### src/rtl/fetch_pkg.sv
// rtl/fetch_pkg.sv - shared state encoding and default widths for the instruction fetch unit
package fetch_pkg;

  localparam int ADDR_W_DEF  = 13;
  localparam int INSTR_W_DEF = 16;
  localparam int DEPTH_DEF   = 4;

  typedef enum logic [1:0] {
    IDLE  = 2'd0,
    REQ   = 2'd1,
    FLUSH = 2'd2
  } fetch_state_e;

endpackage

### src/rtl/fetch_occupancy_counter.sv
// rtl/fetch_occupancy_counter.sv - prefetch register occupancy tracker
module fetch_occupancy_counter
  import fetch_pkg::*;
#(
  parameter int DEPTH = DEPTH_DEF,
  parameter int OCC_W = $clog2(DEPTH) + 1
) (
  input  logic             clk,
  input  logic             rst,
  input  logic             clr_i,
  input  logic             inc_i,
  input  logic             dec_i,
  output logic [OCC_W-1:0] occupancy_o
);

  logic [OCC_W-1:0] occ_q, occ_d;

  // Clear wins; a write and a consume in the same cycle cancel; consume when empty is dropped.
  always_comb begin
    occ_d = occ_q;
    if (clr_i) begin
      occ_d = '0;
    end else if (inc_i && !dec_i) begin
      occ_d = occ_q + OCC_W'(1);
    end else if (dec_i && !inc_i && (occ_q != '0)) begin
      occ_d = occ_q - OCC_W'(1);
    end
  end

  always_ff @(posedge clk or negedge rst) begin
    if (!rst) begin
      occ_q <= '0;
    end else begin
      occ_q <= occ_d;
    end
  end

  assign occupancy_o = occ_q;

endmodule

### src/rtl/instruction_fetch_unit.sv
// rtl/instruction_fetch_unit.sv - sequential instruction fetcher feeding a small prefetch register
module instruction_fetch_unit
  import fetch_pkg::*;
#(
  parameter int ADDR_W  = ADDR_W_DEF,
  parameter int INSTR_W = INSTR_W_DEF,
  parameter int DEPTH   = DEPTH_DEF
) (
  input  logic                     clk,
  input  logic                     rst,
  input  logic                     fetch_en,
  input  logic                     redirect,
  input  logic [ADDR_W-1:0]        redirect_pc,
  input  logic                     consume,
  output logic                     imem_req,
  output logic [ADDR_W-1:0]        imem_addr,
  input  logic                     imem_ack,
  input  logic [INSTR_W-1:0]       imem_rdata,
  output logic                     ipr_wr_en,
  output logic [INSTR_W-1:0]       ipr_instruction,
  output logic [ADDR_W-1:0]        ipr_instr_ptr,
  output logic [$clog2(DEPTH):0]   occupancy,
  output logic [ADDR_W-1:0]        fetch_pc
);

  localparam int OCC_W = $clog2(DEPTH) + 1;
  localparam int SUM_W = OCC_W + 1;

  fetch_state_e       state_q, state_d;
  logic [ADDR_W-1:0]  pc_q, pc_d;
  logic [ADDR_W-1:0]  addr_q, addr_d;
  logic [ADDR_W-1:0]  ptr_q, ptr_d;
  logic [INSTR_W-1:0] instr_q, instr_d;
  logic               wr_q, wr_d;
  logic [SUM_W-1:0]   in_flight;
  logic               room_idle;
  logic               room_ack;

  // Entries held plus the write already on its way; an ack taken this cycle adds one more.
  assign in_flight = SUM_W'(occupancy) + SUM_W'(wr_q);
  assign room_idle = fetch_en && (in_flight < SUM_W'(DEPTH));
  assign room_ack  = fetch_en && ((in_flight + SUM_W'(1)) < SUM_W'(DEPTH));

  always_comb begin
    state_d = state_q;
    pc_d    = pc_q;
    addr_d  = addr_q;
    ptr_d   = ptr_q;
    instr_d = instr_q;
    wr_d    = 1'b0;
    case (state_q)
      IDLE: begin
        if (redirect) begin
          pc_d = redirect_pc;
        end else if (room_idle) begin
          state_d = REQ;
          addr_d  = pc_q;
        end
      end
      REQ: begin
        if (redirect) begin
          pc_d    = redirect_pc;
          state_d = imem_ack ? IDLE : FLUSH;
        end else if (imem_ack) begin
          wr_d    = 1'b1;
          instr_d = imem_rdata;
          ptr_d   = addr_q;
          pc_d    = addr_q + ADDR_W'(1);
          if (room_ack) begin
            addr_d = addr_q + ADDR_W'(1);
          end else begin
            state_d = IDLE;
          end
        end
      end
      FLUSH: begin
        // The request stays on the bus until memory answers; its data is dropped.
        if (redirect) begin
          pc_d = redirect_pc;
        end
        if (imem_ack) begin
          state_d = IDLE;
        end
      end
      default: state_d = IDLE;
    endcase
  end

  always_ff @(posedge clk or negedge rst) begin
    if (!rst) begin
      state_q <= IDLE;
      pc_q    <= '0;
      addr_q  <= '0;
      ptr_q   <= '0;
      instr_q <= '0;
      wr_q    <= 1'b0;
    end else begin
      state_q <= state_d;
      pc_q    <= pc_d;
      addr_q  <= addr_d;
      ptr_q   <= ptr_d;
      instr_q <= instr_d;
      wr_q    <= wr_d;
    end
  end

  fetch_occupancy_counter #(
    .DEPTH (DEPTH)
  ) u_occupancy (
    .clk         (clk),
    .rst         (rst),
    .clr_i       (redirect),
    .inc_i       (wr_q),
    .dec_i       (consume),
    .occupancy_o (occupancy)
  );

  assign imem_req        = (state_q != IDLE);
  assign imem_addr       = addr_q;
  assign ipr_wr_en       = wr_q;
  assign ipr_instruction = instr_q;
  assign ipr_instr_ptr   = ptr_q;
  assign fetch_pc        = pc_q;

endmodule

### config.mk
export PLATFORM = ihp-sg13g2
export DESIGN_NAME = instruction_fetch_unit
export DESIGN_NICKNAME = d
export VERILOG_FILES = /design/src/rtl/fetch_pkg.sv /design/src/rtl/fetch_occupancy_counter.sv /design/src/rtl/instruction_fetch_unit.sv
export SDC_FILE = /design/constraint.sdc
export NUM_CORES = 1
export LEC_CHECK = 0
export BUFFER_PORTS_ARGS = -buffer_cell sg13g2_buf_2
export CORE_UTILIZATION = 57
export CTS_CLUSTER_DIAMETER = 150
export DETAILED_ROUTE_END_ITERATION = 12
export PLACE_DENSITY = 0.87
export SYNTH_ARGS = -nofsm -noshare
export SYNTH_HDL_FRONTEND = slang
export SYNTH_HIERARCHICAL = 1
export SYNTH_SLANG_ARGS = --single-unit
### constraint.sdc
create_clock -name clk -period 2.25 [get_ports clk]
set_clock_uncertainty 0.05 [all_clocks]
set_input_delay 0.45 -clock clk [delete_from_list [all_inputs] [get_ports clk]]
set_output_delay 0.45 -clock clk [all_outputs]
set_load 0.05 [all_outputs]
==> results.py <==
metrics = {
    "clock_tree": {
        "clkSinkCount": 61,
        "hold_buffers": 0,
        "cts_max_path_buffers": 2,
        "cts-resized-gates": 0,
        "post_cts.repair.setup_buffers": 0,
        "tritoncts": "built",
        "cts_htree_levels": 4,
        "clk_root_buffer_cell": "buf_4",
        "worst_skew_pair.late_latency_ps": 330,
        "clk_pin_slew_worst_paths_ps": 30,
        "tritoncts.num_buffers": 17,
    },
    "die": {
        "tapCellCount": 0,
        "io_pins": 95,
        "fp.dieArea_um2": 17700,
        "placementRows": 25,
        "initial_utilization_pct": 59.5,
        "floorplan.die.height_um": 133,
        "floorplan.die.width_um": 133,
        "placeable_core_region_um2": 9210,
    },
    "yosys": {
        "synth.cell_area_um2": 5480,
        "synth.net_count": 335,
        "netlist_instances": 300,
        "number_of_synthesized_register_bits": 61,
        "synth_sequential_area_ratio_pct": 54.6,
        "area_leader_netlist": "dfrbpq_1",
        "synth_top_cell_area_share_pct": 54.6,
        "post_synth_main_area_contributors": "dfrbpq_1 55%, o21ai_1 8.6%, mux2_1 7.3%",
        "synth.distinct_cells": 31,
        "synthesis.yosys.warnings": 4,
        "syn_avg_cell_area_um2": 18.3,
    },
    "timing": {
        "worst_slew_margin_rel_pct": 78.4,
        "actual_transition_at_the_worst_max_transition_pin_ps": 541,
        "final_number_of_max_transition_violations": 0,
        "unrepaired_setup_endpoints_after_global_routing": "false",
        "final.setup.tns_ps": 0,
        "finalHoldViolations": 0,
        "min_period_over_period_pct": 69.3,
        "max_fanout_violation_count": 1,
        "max_freq_mhz": 642,
        "fin_crit_ps": 1560,
        "finalSetupViolations": 0,
    },
    "setup_path": {
        "critPathKind": "reg -> reg",
        "worst-path-max-fanout": 8,
        "critPathLaunchType": "register",
        "cp.arrival_ps": 1700,
        "crit_required_ps": 2390,
        "endpoint_kind": "register",
    },
    "route": {
        "detail_route.first_pass.iterations": 4,
        "drt_wl_total_mm": 11.0,
        "route.metal4.wl_um": 469,
        "vias": 2594,
        "avgViaCountPerCell": 6.06,
        "route.detailed.drc": 0,
        "first_iter_violations": 208,
        "detailroute.wirelength.metal3_mm": 5.03,
        "post_drt_wl_per_cell_um": 25.6,
        "routedLengthmetal2_mm": 5.48,
        "antenna_violating_nets_left": 0,
    },
    "placed_design": {
        "portBuffers": 94,
        "gp_congestion": 0.552,
        "place.detailed.hpwl_mm": 8.86,
        "postPlaceCellArea_um2": 6370,
        "dpl.cell_count": 408,
    },
    "finish": {
        "ff_latch_area_um2": 2990,
        "n_antenna_cell": 0,
        "final_cell_area_um2": 6780,
        "flow.area_growth_from_synthesis_pct": 23.8,
        "final_util_pct": 73.6,
        "drive_gt1_share_pct": 28.0,
        "fin_nets": 462,
        "fin_cells": 428,
        "multi_input_comb_area_um2": 2230,
        "fillerInstances": 384,
    },
    "power_and_ir_drop": {
        "leakagePower_uw": 0.207,
        "vdd_ir_drop_max_mv": 4.72,
        "finalPower_uw": 4190,
        "power_density_nw_per_um2": 617,
    },
    "global_route": {
        "grt_first_pass_wirelength_mm": 17.4,
        "first_global_vias": 2679,
        "grt_start_max_net_pins": 17,
        "groute.usage.overall_pct": 8.92,
        "antenna_found_initial": 0,
        "grt_overflow_total": 0,
    },
    "hold_path": {
        "worst_hold_class": "in -> reg",
    },
    "run_status": {
        "run_status": "finished, violations left",
        "violations": "max-fanout violations",
    },
    "run": {
        "drv_cap": 0,
    },
}
[final timing paths]
path	startpoint	endpoint	slack, ps	cells after the start
min	imem_ack	state_q[1]	220	2
max in group asynchronous	rst	fetch_pc[3]	1330	3
max reg2reg	state_q[0]	imem_addr[12]	690	6
min reg2reg	ipr_instr_ptr[5]	ipr_instr_ptr[5]	230	2
min in group asynchronous	rst	ipr_instruction[1]	320	1
max	state_q[0]	imem_addr[12]	690	6
[area by class of cell]
cell class / count / area share (%)
flip-flops and latches: 61 / 44.1
multi-input cells: 209 / 32.9
repair buffers: 126 / 16.0
clock buffers: 17 / 5.78
inverters: 12 / 1.04
clock inverters: 3 / 0.241
[synth_stat cells]
| master | count |
|---|---|
| a21o_1 | 10 |
| a21oi_1 | 18 |
| a221oi_1 | 1 |
| a22oi_1 | 12 |
| and2_1 | 5 |
| and3_1 | 2 |
| buf_1 | 9 |
| buf_2 | 6 |
| buf_8 | 3 |
| dfrbpq_1 | 61 |
| inv_1 | 11 |
| inv_4 | 1 |
| mux2_1 | 22 |
| mux2_2 | 1 |
| nand2_1 | 28 |
| nand2b_1 | 3 |
| nand2b_2 | 1 |
| nand3_1 | 3 |
| nand3b_1 | 1 |
| nand4_1 | 3 |
| nor2_1 | 20 |
| nor2b_1 | 6 |
| nor2b_2 | 1 |
| nor3_1 | 1 |
| nor3_2 | 2 |
| nor4_1 | 1 |
| nor4_2 | 3 |
| o21ai_1 | 52 |
| or2_1 | 1 |
| xnor2_1 | 11 |
| xor2_1 | 1 |
[per-stage QoR]
step	hold WS [ps]	setup WS, ps
2_1_floorplan	242	846
3_3_place_gp	220	678
3_5_place_dp	227	597
4_1_cts	207	698
5_1_grt	206	558
6_report	222	691
[registers in the layout, summed over array words and instances, names as in the netlist]
register / flops
ipr_wr_en: 1
imem_addr: 13
u_occupancy/occupancy_o: 3
ipr_instruction: 16
state_q: 2
ipr_instr_ptr: 13
fetch_pc: 13
[power by group]
group	total (uW)	switching (uW)	internal [uW]
Sequential	2080	166	1910
Combinational	1280	880	395
Clock	834	296	538
[layout by cell type, fill, tap and decap left out]
cell type / Yosys / routed
buf_2: 6 / 94
mux2_2: 1 / 1
inv_4: 1 / 1
and3_1: 2 / 2
nand3_1: 3 / 3
nand4_1: 3 / 3
xnor2_1: 11 / 11
nand2b_1: 3 / 3
nor3_2: 2 / 2
buf_4: 0 / 1
nor4_1: 1 / 1
nor3_1: 1 / 1
and2_1: 5 / 5
nor2b_2: 1 / 1
inv_1: 11 / 14
dfrbpq_1: 61 / 61
nand2_1: 28 / 28
o21ai_1: 52 / 52
nand2b_2: 1 / 1
buf_1: 9 / 32
nor4_2: 3 / 3
nor2b_1: 6 / 6
nand3b_1: 1 / 1
a22oi_1: 12 / 12
a21o_1: 10 / 10
or2_1: 1 / 1
nor2_1: 20 / 20
xor2_1: 1 / 1
a221oi_1: 1 / 1
a21oi_1: 18 / 18
mux2_1: 22 / 22
buf_8: 3 / 16
[per-layer routing]
layer   part of all wire (%)  up-vias  GRT usage, %
Metal5                     0        -             0
Metal4                   4.3        0         0.133
Metal3                    46       83          13.8
Metal2                    50     1163          22.8
Metal1                     -     1348             -
[logic make-up (layout without fill, tap and decap cells)]
family / after synthesis / count (layout) / share of synthesized area (%)
buffers and inverters: 30 / 158 / 4.77
AO/OA/AOI/OAI: 93 / 93 / 16.6
flip-flops: 61 / 61 / 54.6
multiplexers: 23 / 23 / 7.65
AND/OR/NAND/NOR: 81 / 81 / 13.3
XOR/XNOR: 12 / 12 / 3.18
[worst max-delay path, stage by stage, from the launching register on]
cell	delay [ps]
dfrbpq_1	250
nor2b_2	230
nand3_1	220
o21ai_1	250
buf_1	210
o21ai_1	110
a22oi_1	100
No activity file was read; power rests on OpenSTA's default activity.
